===== src/rtl/mmio_controller.sv =====
// Single-master MMIO controller: decodes a word address into one slot strobe
// for one cycle and returns registered read data or a write acknowledgement.
module mmio_controller #(
  parameter int NUM_SLOTS = 8,
  parameter int SLOT_BITS = 3
) (
  input  logic                      clock,
  input  logic                      reset,
  input  logic                      cpu_valid,
  output logic                      cpu_ready,
  input  logic                      cpu_we,
  input  logic [SLOT_BITS+4:0]      cpu_addr,
  input  logic [31:0]               cpu_wdata,
  output logic                      cpu_done,
  output logic [31:0]               cpu_rdata,
  output logic                      cpu_err,
  output logic [NUM_SLOTS-1:0]      slot_cs,
  output logic                      slot_read,
  output logic                      slot_write,
  output logic [4:0]                slot_address,
  output logic [31:0]               slot_wr_data,
  input  logic [NUM_SLOTS*32-1:0]   slot_rd_data,
  output logic [1:0]                state_dbg
);

  // Handshake: a request transfers on a rising edge where cpu_valid and
  // cpu_ready are both 1; cpu_ready is 1 only in IDLE, so the next transfer
  // can happen no earlier than three edges later.
  typedef enum logic [1:0] {
    IDLE   = 2'd0,
    ACCESS = 2'd1,
    DONE   = 2'd2
  } state_t;

  state_t state, state_next;

  logic                 accept;
  logic [SLOT_BITS-1:0] req_slot;
  logic                 req_hit;
  logic [NUM_SLOTS-1:0] cs_decode;
  logic [31:0]          rd_sel;
  logic                 lat_we;
  logic                 lat_hit;

  assign accept    = (state == IDLE) && cpu_valid;
  assign req_slot  = cpu_addr[SLOT_BITS+4:5];
  assign req_hit   = (int'(req_slot) < NUM_SLOTS);
  assign cpu_ready = (state == IDLE);
  assign cpu_done  = (state == DONE);
  assign state_dbg = state;

  always_ff @(posedge clock) begin
    if (!reset) state <= IDLE;
    else        state <= state_next;
  end

  always_comb begin
    state_next = state;
    case (state)
      IDLE:    if (cpu_valid) state_next = ACCESS;
      ACCESS:  state_next = DONE;
      DONE:    state_next = IDLE;
      default: state_next = IDLE;
    endcase
  end

  // Decode is registered at acceptance so slot_* never sees cpu_* combinationally.
  always_comb begin
    cs_decode = '0;
    for (int i = 0; i < NUM_SLOTS; i++) begin
      if (int'(req_slot) == i) cs_decode[i] = 1'b1;
    end
  end

  // The registered one-hot select steers read data, so an unmapped slot yields 0.
  always_comb begin
    rd_sel = '0;
    for (int i = 0; i < NUM_SLOTS; i++) begin
      if (slot_cs[i]) rd_sel = rd_sel | slot_rd_data[32*i +: 32];
    end
  end

  always_ff @(posedge clock) begin
    if (!reset) begin
      slot_cs      <= '0;
      slot_read    <= 1'b0;
      slot_write   <= 1'b0;
      slot_address <= '0;
      slot_wr_data <= '0;
      cpu_rdata    <= '0;
      cpu_err      <= 1'b0;
      lat_we       <= 1'b0;
      lat_hit      <= 1'b0;
    end else begin
      if (accept) begin
        slot_cs      <= cs_decode;
        slot_read    <= req_hit & ~cpu_we;
        slot_write   <= req_hit & cpu_we;
        slot_address <= cpu_addr[4:0];
        slot_wr_data <= cpu_wdata;
        lat_we       <= cpu_we;
        lat_hit      <= req_hit;
      end else if (state == ACCESS) begin
        slot_cs    <= '0;
        slot_read  <= 1'b0;
        slot_write <= 1'b0;
        cpu_err    <= ~lat_hit;
        cpu_rdata  <= (lat_hit && !lat_we) ? rd_sel : 32'd0;
      end
    end
  end

endmodule


===== config.mk =====
export PLATFORM = ihp-sg13g2
export DESIGN_NAME = mmio_controller
export DESIGN_NICKNAME = d
export VERILOG_FILES = /design/src/rtl/mmio_controller.sv
export SDC_FILE = /design/constraint.sdc
export NUM_CORES = 1
export LEC_CHECK = 0
export BUFFER_PORTS_ARGS = -buffer_cell sg13g2_buf_2
export CORE_ASPECT_RATIO = 1.4
export CORE_MARGIN = 20
export CORE_UTILIZATION = 30
export CTS_CLUSTER_SIZE = 8
export DETAILED_ROUTE_END_ITERATION = 10
export PLACE_DENSITY_LB_ADDON = 0.05
export REMOVE_ABC_BUFFERS = 1
export SETUP_SLACK_MARGIN = 0.1
export SYNTH_ARGS = -nofsm -noshare
export SYNTH_HDL_FRONTEND = slang
export SYNTH_SLANG_ARGS = --single-unit

===== constraint.sdc =====
create_clock -name clock -period 0.9 [get_ports clock]
set_input_delay 0.18 -clock clock [delete_from_list [all_inputs] [get_ports clock]]
set_output_delay 0.18 -clock clock [all_outputs]
set_load 0.01 [all_outputs]

==> run summary, run 1 <==
Status -> complete, but fails checks
Failing checks -> fanout limit, setup timing
TritonCTS buffer count -> 17
Most common cell in the netlist -> a22oi_1
# setup viols final -> 80
Top_reg_cell synth -> dfrbpq_1
Final instance area -> 16100 um2
Skew final -> 0.00400 ns
Critical path required time -> 0.72 ns
TritonCTS clock tree -> done
Avg Cell Area, Syn -> 16.4 um2
Post-DR vias/cell -> 5.63
WP data arrival -> 0.87 ns
CP Launch Type -> register
Synth unique cells -> 25
Comb pwr share -> 14.0%
CP Buf/Inv Count -> 4
I/O Buffers -> 383
Period utilization -> 116%
Clk pwr share -> 36.7%
GRT overflow -> 0
Post-synth top cells -> 128 x a22oi_1, 84 x dfrbpq_1, 80 x o21ai_1, 70 x nand3_1, 50 x a21oi_1
Clock buffer depth -> 2
Layout Nets -> 1451
Share of cells above drive strength 1 -> 48.7%
Cells after Synth -> 545
Remaining DRCs -> 0
P_leak -> 952 nW
ANT nets after route -> 0
Syn Std Cell Area -> 8920 um2
Initial core utilization -> 30.6%
Synth top area cells -> dfrbpq_1 46%, a22oi_1 16%, o21ai_1 8.1%
Peak VDD IR -> 19.9 mV
Clk sinks -> 84
GRT Overall Usage -> 10.3%
Max Cap Viol -> 0
Final wirelength -> 36.5 mm
Area occupied by multi-input gates -> 3930 um2
Reg power frac -> 49.2%
Cell internal pwr -> 0.00882 W
Pwr dens -> 669 nW/um2
Yosys top cell by area -> dfrbpq_1
First-pass GRT wire length -> 50.5 mm
Worst-path fanout max -> 2
Max-slew violation count -> 0
Clock-pin slew on the worst setup and hold paths -> 0.03 ns
# diodes -> 0
CP dominant cell by count -> buf_16
Relative slew slack -> 93.2%
Total core area -> 29100 um2
Sequential share of the synthesized area -> 46.2%
Router iterations before antenna repair -> 5
Fillers -> 1707
Share of the synthesized area in the top cell type -> 46.2%
Antenna violations before repair -> 0
GPL Wtd Cong -> 0.576
Worst setup margin -> -0.148 ns
NetSw -> 0.00195 W
RSZ-0062 raised after global routing -> true
FF+latch count, synth -> 84
Max-fanout violation count -> 1
Worst-skew pair later-pin latency -> 0.29 ns
CP cell instances -> or2_2 > inv_8 > buf_16 > buf_16 > buf_8
Io pins -> 384
Pwr Total -> 0.0108 W
Via Count -> 6535
Setup Total Neg Slack -> -6.20 ns
Delay-heaviest family, CP -> buffers and inverters
Vias in the first global route -> 6650
Yosys warnings -> 1
WL/cell -> 31.4 um
Pin count of the biggest net entering global routing -> 17
N_taps -> 0
H-tree lvl count -> 4
DP HPWL -> 30.2 mm
Min cycle time layout -> 1.05 ns
Die Area -> 45300 um2
Die height -> 244 um
Clock Tree Root -> buf_8
Worst slew pin tran -> 0.169 ns
Max stage delay on crit path -> 0.19 ns
Pre-CTS WS -> -0.0594 ns
FF/Latch Area -> 4220 um2
Placed inst area -> 13600 um2
Area grow syn2layout -> 80.7%
Crit path kind -> register to output port
Sw Ratio -> 18.1%
CP Capture Type -> output port
Fmax -> 954 MHz
Hold Fails Final Rpt -> 0
FP Rows -> 53
Chip width -> 186 um
Iter 0 DRT Violations -> 377
Worst Hold Class -> input pin to register
CP max stage cell -> dfrbpq_2
state kept, by name, indices dropped and copies added (netlist names):
signal and flops:
lat_we 1, slot_address 5, slot_wr_data 32, slot_cs 8, slot_read 1, slot_write 1
cpu_rdata 32, cpu_err 1, lat_hit 1, state_dbg 2
final timing paths:
path / start / end / slack, ns / depth (start not counted)
max: state_dbg[0] / cpu_ready / -0.15 / 5
min: cpu_wdata[14] / slot_wr_data[14] / 0.06 / 3
max reg2reg: state_dbg[0] / cpu_rdata[13] / -0.12 / 6
min reg2reg: cpu_rdata[12] / cpu_rdata[12] / 0.29 / 2
tightest hold or removal path: cells and delay by family:
kind,cells,cell delay [ns]
and+or+nand+nor,1,0.03
buffers and inverters,1,0.06
AOI/OAI and AO/OA,1,0.05
repair_timing:
action,in CTS,in global routing
setup endpoints to repair,100,158
resized for setup,64,91
hold buffers,0,0
pin swaps,8,46
setup buffers,29,22
cell usage in the layout (no fill, tap or decap), drive strengths merged, types with 2 or more instances in the layout:
master | Yosys | final
buf | 71 | 592
nor2b | 4 | 4
and4 | 32 | 32
a22oi | 128 | 128
inv | 5 | 17
nand2b | 2 | 2
nand4 | 9 | 9
nand3 | 70 | 70
nor2 | 4 | 4
o21ai | 80 | 80
dfrbpq | 84 | 84
tiehi | 1 | 84
a21oi | 50 | 50
logic make-up (layout without fill, tap and decap cells):
group                  Yosys count  in the layout  synth area share [%]
other                            1             84                0.0814
buffers and inverters           76            609                  10.0
flip-flops                      84             84                  46.2
AND/OR/NAND/NOR                126            126                  14.9
AO/OA/AOI/OAI                  258            258                  28.8
power by group through the flow:
stage / registers (W) / logic (W) / clock network (W)
after floorplan: 0.00535 / 0.000320 / 0
after global placement: 0.00531 / 0.00127 / 0
after detailed placement: 0.00531 / 0.00128 / 0
after CTS: 0.00527 / 0.00141 / 0.00407
after global routing: 0.00531 / 0.00163 / 0.00423
final: 0.00530 / 0.00151 / 0.00396
routing by layer:
| layer | global-route usage, % | wire, um | share of wire, % |
|---|---|---|---|
| Metal5 | 0 | 27 | 0.074 |
| Metal4 | 0.0895 | 1240 | 3.4 |
| Metal3 | 18.0 | 18200 | 50 |
| Metal2 | 23.6 | 17000 | 47 |
metrics by stage:
stage / hold WS, ns / cells / util, %
6_report: 0.0565 / 1161 / 55.3
3_3_place_gp: 0.277 / 1081 / 46.8
4_1_cts: 0.0324 / 1139 / 52.4
5_1_grt: 0.0234 / 1161 / 55.3
3_5_place_dp: 0.283 / 1081 / 46.8
2_1_floorplan: 0.269 / 557 / -
layout make-up:
cell class,instances,area share (%)
clock inverter,12,0.405
tie,84,3.78
sequential,84,26.2
clock buffer,17,4.65
multi-input combinational,384,24.4
inverter,5,0.270
timing repair buffer,575,40.3
(Power assumes the default switching activity.)
==> inputs of run 2 (changes only) <==
--- a/config.mk
+++ b/config.mk
@@ -6,9 +6,11 @@
 export NUM_CORES = 1
 export LEC_CHECK = 0
 export BUFFER_PORTS_ARGS = -buffer_cell sg13g2_buf_2
+export CELL_PAD_IN_SITES_DETAIL_PLACEMENT = 0
+export CELL_PAD_IN_SITES_GLOBAL_PLACEMENT = 1
 export CORE_ASPECT_RATIO = 1.4
 export CORE_MARGIN = 20
-export CORE_UTILIZATION = 30
+export CORE_UTILIZATION = 29
 export CTS_CLUSTER_SIZE = 8
 export DETAILED_ROUTE_END_ITERATION = 10
 export PLACE_DENSITY_LB_ADDON = 0.05
==> run 2 against run 1 <==
The flow still finishes with violations (fanout limit, setup timing). Critical path depth grew 1. Register-to-register slack lost 0.02 ns. Combinational power grew 9%. Sequential cell count is the same. Clock power shrank 1%. First-iteration DRC count grew 11%. Global-route usage grew 0.12 points. Cell area grew 2.8%. Cell count shrank 0.34%. Sequential power is essentially flat. Clock-buffer cell count is the same. Critical path type unchanged.
==> run summary, run 2 (synthesized netlist as in run 1, its figures left out) <==
CP Launch Type -> register
Relative slew slack -> 92.4%
Worst-skew pair later-pin latency -> 0.30 ns
Hold endpoint -> slot_wr_data[17]
CP Capture Type -> output port
Peak VDD IR -> 14.9 mV
Antenna violations before repair -> 0
GR Util Metal4 -> 0.0673%
Status -> complete, but fails checks
Via Count -> 6691
Post-Layout Cell Count -> 1157
GRT Overall Usage -> 10.4%
RSZ-0062 raised after global routing -> true
DP HPWL -> 31.1 mm
TritonCTS clock tree -> done
Setup Total Neg Slack -> -7.26 ns
Die height -> 247 um
FP Rows -> 54
Worst slew pin tran -> 0.190 ns
Pwr dens -> 655 nW/um2
Hold Path Depth -> 3
GPL Wtd Cong -> 0.704
Clk sinks -> 84
Crit path kind -> register to output port
Remaining DRCs -> 0
Clock Tree Root -> buf_8
# diodes -> 0
Fin util -> 54.9%
Worst Hold Class -> input pin to register
Registers with the most flip-flops -> cpu_rdata (32), slot_wr_data (32), slot_cs (8)
Worst-path fanout max -> 2
Post-DR vias/cell -> 5.78
Period utilization -> 120%
Most frequent cells in the layout -> 371 x buf_2, 128 x a22oi_1, 84 x tiehi
Reg2Reg Setup Slack -> -0.14 ns
Min cycle time layout -> 1.08 ns
Worst reg2reg path startpoint -> state_dbg[1]
Chip width -> 188 um
Clock buffer depth -> 2
Pin count of the biggest net entering global routing -> 17
Clock-pin slew on the worst setup and hold paths -> 0.03 ns
Pre-CTS WS -> -0.0625 ns
Max-slew violation count -> 0
Hold Fails Final Rpt -> 0
Placed insts -> 1063
Max Cap Viol -> 0
WL/cell -> 32.4 um
Initial core utilization -> 29.6%
WP data arrival -> 0.90 ns
GRT overflow -> 0
Hold_sp -> cpu_wdata[17]
First-pass GRT wire length -> 53.0 mm
Vias in the first global route -> 6667
Failing checks -> fanout limit, setup timing
Top Usage Layer GRT -> Metal2
Iter 0 DRT Violations -> 420
# setup viols final -> 88
P_leak -> 1020 nW
TritonCTS buffer count -> 17
I/O Buffers -> 383
GR Layer Usage Metal3 -> 17.8%
Critical path required time -> 0.72 ns
Io pins -> 384
Router iterations before antenna repair -> 5
ANT nets after route -> 0
Worst reg2reg path depth -> 9
Worst setup margin -> -0.184 ns
Share of cells above drive strength 1 -> 48.5%
Die Area -> 46600 um2
Max-fanout violation count -> 1
Total core area -> 30200 um2
Final wirelength -> 37.5 mm
Skew final -> 0.0125 ns
Commonest non-fill, non-tap cell in the layout -> buf_2
Reg-to-Reg End -> slot_wr_data[30]
H-tree lvl count -> 4
Area grow syn2layout -> 85.7%
N_taps -> 0
Layout Nets -> 1447
Metal2 Track Usage GR -> 24.4%
Fmax -> 923 MHz
[run 2: changes by cell type in the layout (fill, tap and decap cells not counted), sizes merged]
cell	delta
dlygate4sd3	+1
buf	-5
[run 2: worst max-delay path by stage]
| stage | start | endpoint | slack, ns | depth (start not counted) |
|---|---|---|---|---|
| final | state_dbg[1] | cpu_ready | -0.18 | 6 |
| after global routing | state_dbg[0] | cpu_ready | -0.27 | 6 |
| after CTS | state_dbg[1] | cpu_ready | -0.21 | 6 |
| after detailed placement | reset | cpu_rdata[13] | -0.06 | 5 |
| after global placement | state_dbg[0] | cpu_rdata[23] | -0.007 | 5 |
| after floorplan | state_dbg[1] | cpu_rdata[0] | -0.76 | 3 |
[run 2: area by class of cell]
type	instances	area [um2]
Clock buffer	17	749
Clock inverter	12	65.3
Timing Repair Buffer	571	6970
Tie cell	84	610
Fill cell	1693	13600
Multi-Input combinational cell	384	3930
Inverter	5	43.5
Sequential cell	84	4200
[run 2: through the flow]
step / total power, W / hold slack [ns] / area, um2
2_1_floorplan: 0.00567 / 0.269 / 8670
3_3_place_gp: 0.00664 / 0.276 / 13800
3_5_place_dp: 0.00666 / 0.280 / 13800
4_1_cts: 0.0108 / 0.0219 / 15800
5_1_grt: 0.0112 / 0.00168 / 16600
6_report: 0.0109 / 0.0488 / 16600
[run 2: timing repair]
| action | 4_1_cts | 5_1_grt |
|---|---|---|
| cloned | 0 | 0 |
| resized for setup | 77 | 72 |
| hold buffers | 0 | 1 |
| setup buffers | 40 | 24 |
| pin swaps | 33 | 16 |
| endpoints found under the setup margin | 105 | 137 |
| endpoints found under the hold margin | 0 | 1 |
[run 2: worst max-delay path, cell delays in order, from the launching register on]
cell	delay (ns)
dfrbpq_2	0.19
or2_1	0.12
buf_8	0.09
inv_8	0.03
buf_16	0.06
buf_16	0.06
buf_16	0.06
[run 2: per-layer routing]
metal / up-vias / routed length, um
Metal5: - / 18
Metal1: 3339 / -
Metal4: 10 / 1260
Metal2: 3120 / 17900
Metal3: 222 / 18300
[run 2: report_power, final]
part / switching (W) / internal, W
sequential: 0.0000565 / 0.00524
clock: 0.00121 / 0.00270
combinational: 0.000670 / 0.000978
total: 0.00193 / 0.00892
==> inputs of run 3 (changes only) <==
--- a/config.mk
+++ b/config.mk
@@ -5,7 +5,7 @@
 export SDC_FILE = /design/constraint.sdc
 export NUM_CORES = 1
 export LEC_CHECK = 0
-export BUFFER_PORTS_ARGS = -buffer_cell sg13g2_buf_2
+export BUFFER_PORTS_ARGS = -buffer_cell sg13g2_buf_4
 export CELL_PAD_IN_SITES_DETAIL_PLACEMENT = 0
 export CELL_PAD_IN_SITES_GLOBAL_PLACEMENT = 1
 export CORE_ASPECT_RATIO = 1.4
==> run 3 against run 2 <==
The run still ends with fanout limit, setup timing unresolved. Via count fell by 1.1%. Critical path type unchanged. Largest power group unchanged. Combinational power rose by 12%. Highest routed layer unchanged. Cell area rose by 8.1%. Die area did not move. Clock skew fell by 0.0028 ns. Global-route usage rose by 0.21 points. Non-clock buffer count fell by 25. Maximum frequency rose by 8.4%.
==> run summary, run 3 (synthesized netlist as in run 1, its figures left out) <==
Clock buffer depth -> 2
Hold-fix buffers, CTS -> 0
Area grow syn2layout -> 101%
Io pins -> 384
Area occupied by multi-input gates -> 3910 um2
Worst-skew pair later-pin latency -> 0.30 ns
N_taps -> 0
Total core area -> 30200 um2
Max-slew violation count -> 0
Iter 0 DRT Violations -> 394
Worst Hold Class -> input pin to register
Skew final -> 0.00963 ns
Peak VDD IR -> 22.3 mV
Chip width -> 188 um
Post-DR vias/cell -> 5.85
Status -> complete, but fails checks
Pwr dens -> 619 nW/um2
Relative slew slack -> 92.6%
Delay-heaviest family, CP -> flip-flops
Via Count -> 6618
I/O Buffers -> 383
Pin count of the biggest net entering global routing -> 17
P_leak -> 965 nW
Pre-CTS WS -> -0.0605 ns
CP cell instances -> or2_2 > inv_8 > buf_16 > buf_16
Critical path required time -> 0.72 ns
Clock Tree Root -> buf_8
RSZ-0062 raised after global routing -> true
Die height -> 247 um
Crit path kind -> register to output port
# setup viols final -> 71
Antenna violations before repair -> 0
WP data arrival -> 0.82 ns
TritonCTS buffer count -> 17
Wire length on Metal2 -> 18.5 mm
Fillers -> 1615
Clk sinks -> 84
FF/Latch Area -> 4240 um2
Hold Fails Final Rpt -> 0
TritonCTS clock tree -> done
Metal4 wire length -> 1.44 mm
WL/cell -> 33.9 um
GRT overflow -> 0
Initial core utilization -> 29.6%
Worst-path fanout max -> 2
GRT Overall Usage -> 10.6%
Pwr Total -> 0.0111 W
Vias in the first global route -> 6725
Final instance area -> 17900 um2
Fmax -> 1000 MHz
GPL Wtd Cong -> 0.695
Max-fanout violation count -> 1
H-tree lvl count -> 4
Setup Total Neg Slack -> -2.33 ns
Fin util -> 59.4%
Registers with the most flip-flops -> cpu_rdata (32), slot_wr_data (32), slot_cs (8)
Max stage delay on crit path -> 0.18 ns
Share of cells above drive strength 1 -> 50.4%
CP Buf/Inv Count -> 3
Worst slew pin tran -> 0.187 ns
Min cycle time layout -> 1.00 ns
Failing checks -> fanout limit, setup timing
Router iterations before antenna repair -> 5
# diodes -> 0
Die Area -> 46600 um2
DP HPWL -> 32.6 mm
Max Cap Viol -> 0
Period utilization -> 111%
Commonest non-fill, non-tap cell in the layout -> buf_4
Metal3 wire length -> 18.5 mm
First-pass GRT wire length -> 54.2 mm
CP Capture Type -> output port
Layout Nets -> 1422
Clock-pin slew on the worst setup and hold paths -> 0.03 ns
CP max stage cell -> dfrbpq_2
CP dominant cell by count -> buf_16
CP Launch Type -> register
Final wirelength -> 38.4 mm
Most frequent cells in the layout -> 368 x buf_4, 128 x a22oi_1, 84 x tiehi
Worst setup margin -> -0.0996 ns
Remaining DRCs -> 0
Placed inst area -> 15700 um2
ANT nets after route -> 0
FP Rows -> 54
==> run 3: worst min-delay path: stages <==
cell and delay [ns]:
buf_4 0.06, nand3_1 0.03, a21oi_1 0.05
==> run 3: layer usage <==
metal   track usage, %  part of all wire [%]
Metal3            17.9                    48
Metal5               0                 0.010
Metal2            24.7                    48
Metal4           0.722                   3.7
==> run 3: stage by stage <==
stage	hold WS, ns	cells
floorplan	0.269	557
global placement	0.279	1060
detailed placement	0.283	1060
CTS	0.0280	1111
global route	0.0174	1132
finish	0.0534	1132
==> run 3: final timing paths <==
check	from	endpoint	slack, ns	depth (start not counted)
max	state_dbg[0]	cpu_ready	-0.1	4
min	cpu_wdata[10]	slot_wr_data[10]	0.05	3
max reg2reg	slot_cs[1]	cpu_rdata[13]	-0.07	6
min reg2reg	cpu_rdata[10]	cpu_rdata[10]	0.29	2
==> run 3: area by class of cell <==
| class | instances | share of cell area (%) |
|---|---|---|
| Multi-Input combinational cell | 384 | 21.8 |
| Tie cell | 84 | 3.40 |
| Inverter | 5 | 0.243 |
| Clock buffer | 17 | 4.18 |
| Timing Repair Buffer | 546 | 46.3 |
| Sequential cell | 84 | 23.7 |
| Clock inverter | 12 | 0.365 |
==> run 3: power breakdown <==
part | total [W] | internal (W) | switching [W]
clock network | 0.00393 | 0.00270 | 0.00123
registers | 0.00532 | 0.00526 | 0.0000617
logic | 0.00184 | 0.00120 | 0.000647
total | 0.0111 | 0.00915 | 0.00194
==> run 3: what timing repair did <==
| action | in CTS | in global routing |
|---|---|---|
| setup buffers | 22 | 21 |
| gates resized for setup | 64 | 96 |
| pin swaps | 16 | 31 |
| setup endpoints to repair | 108 | 146 |
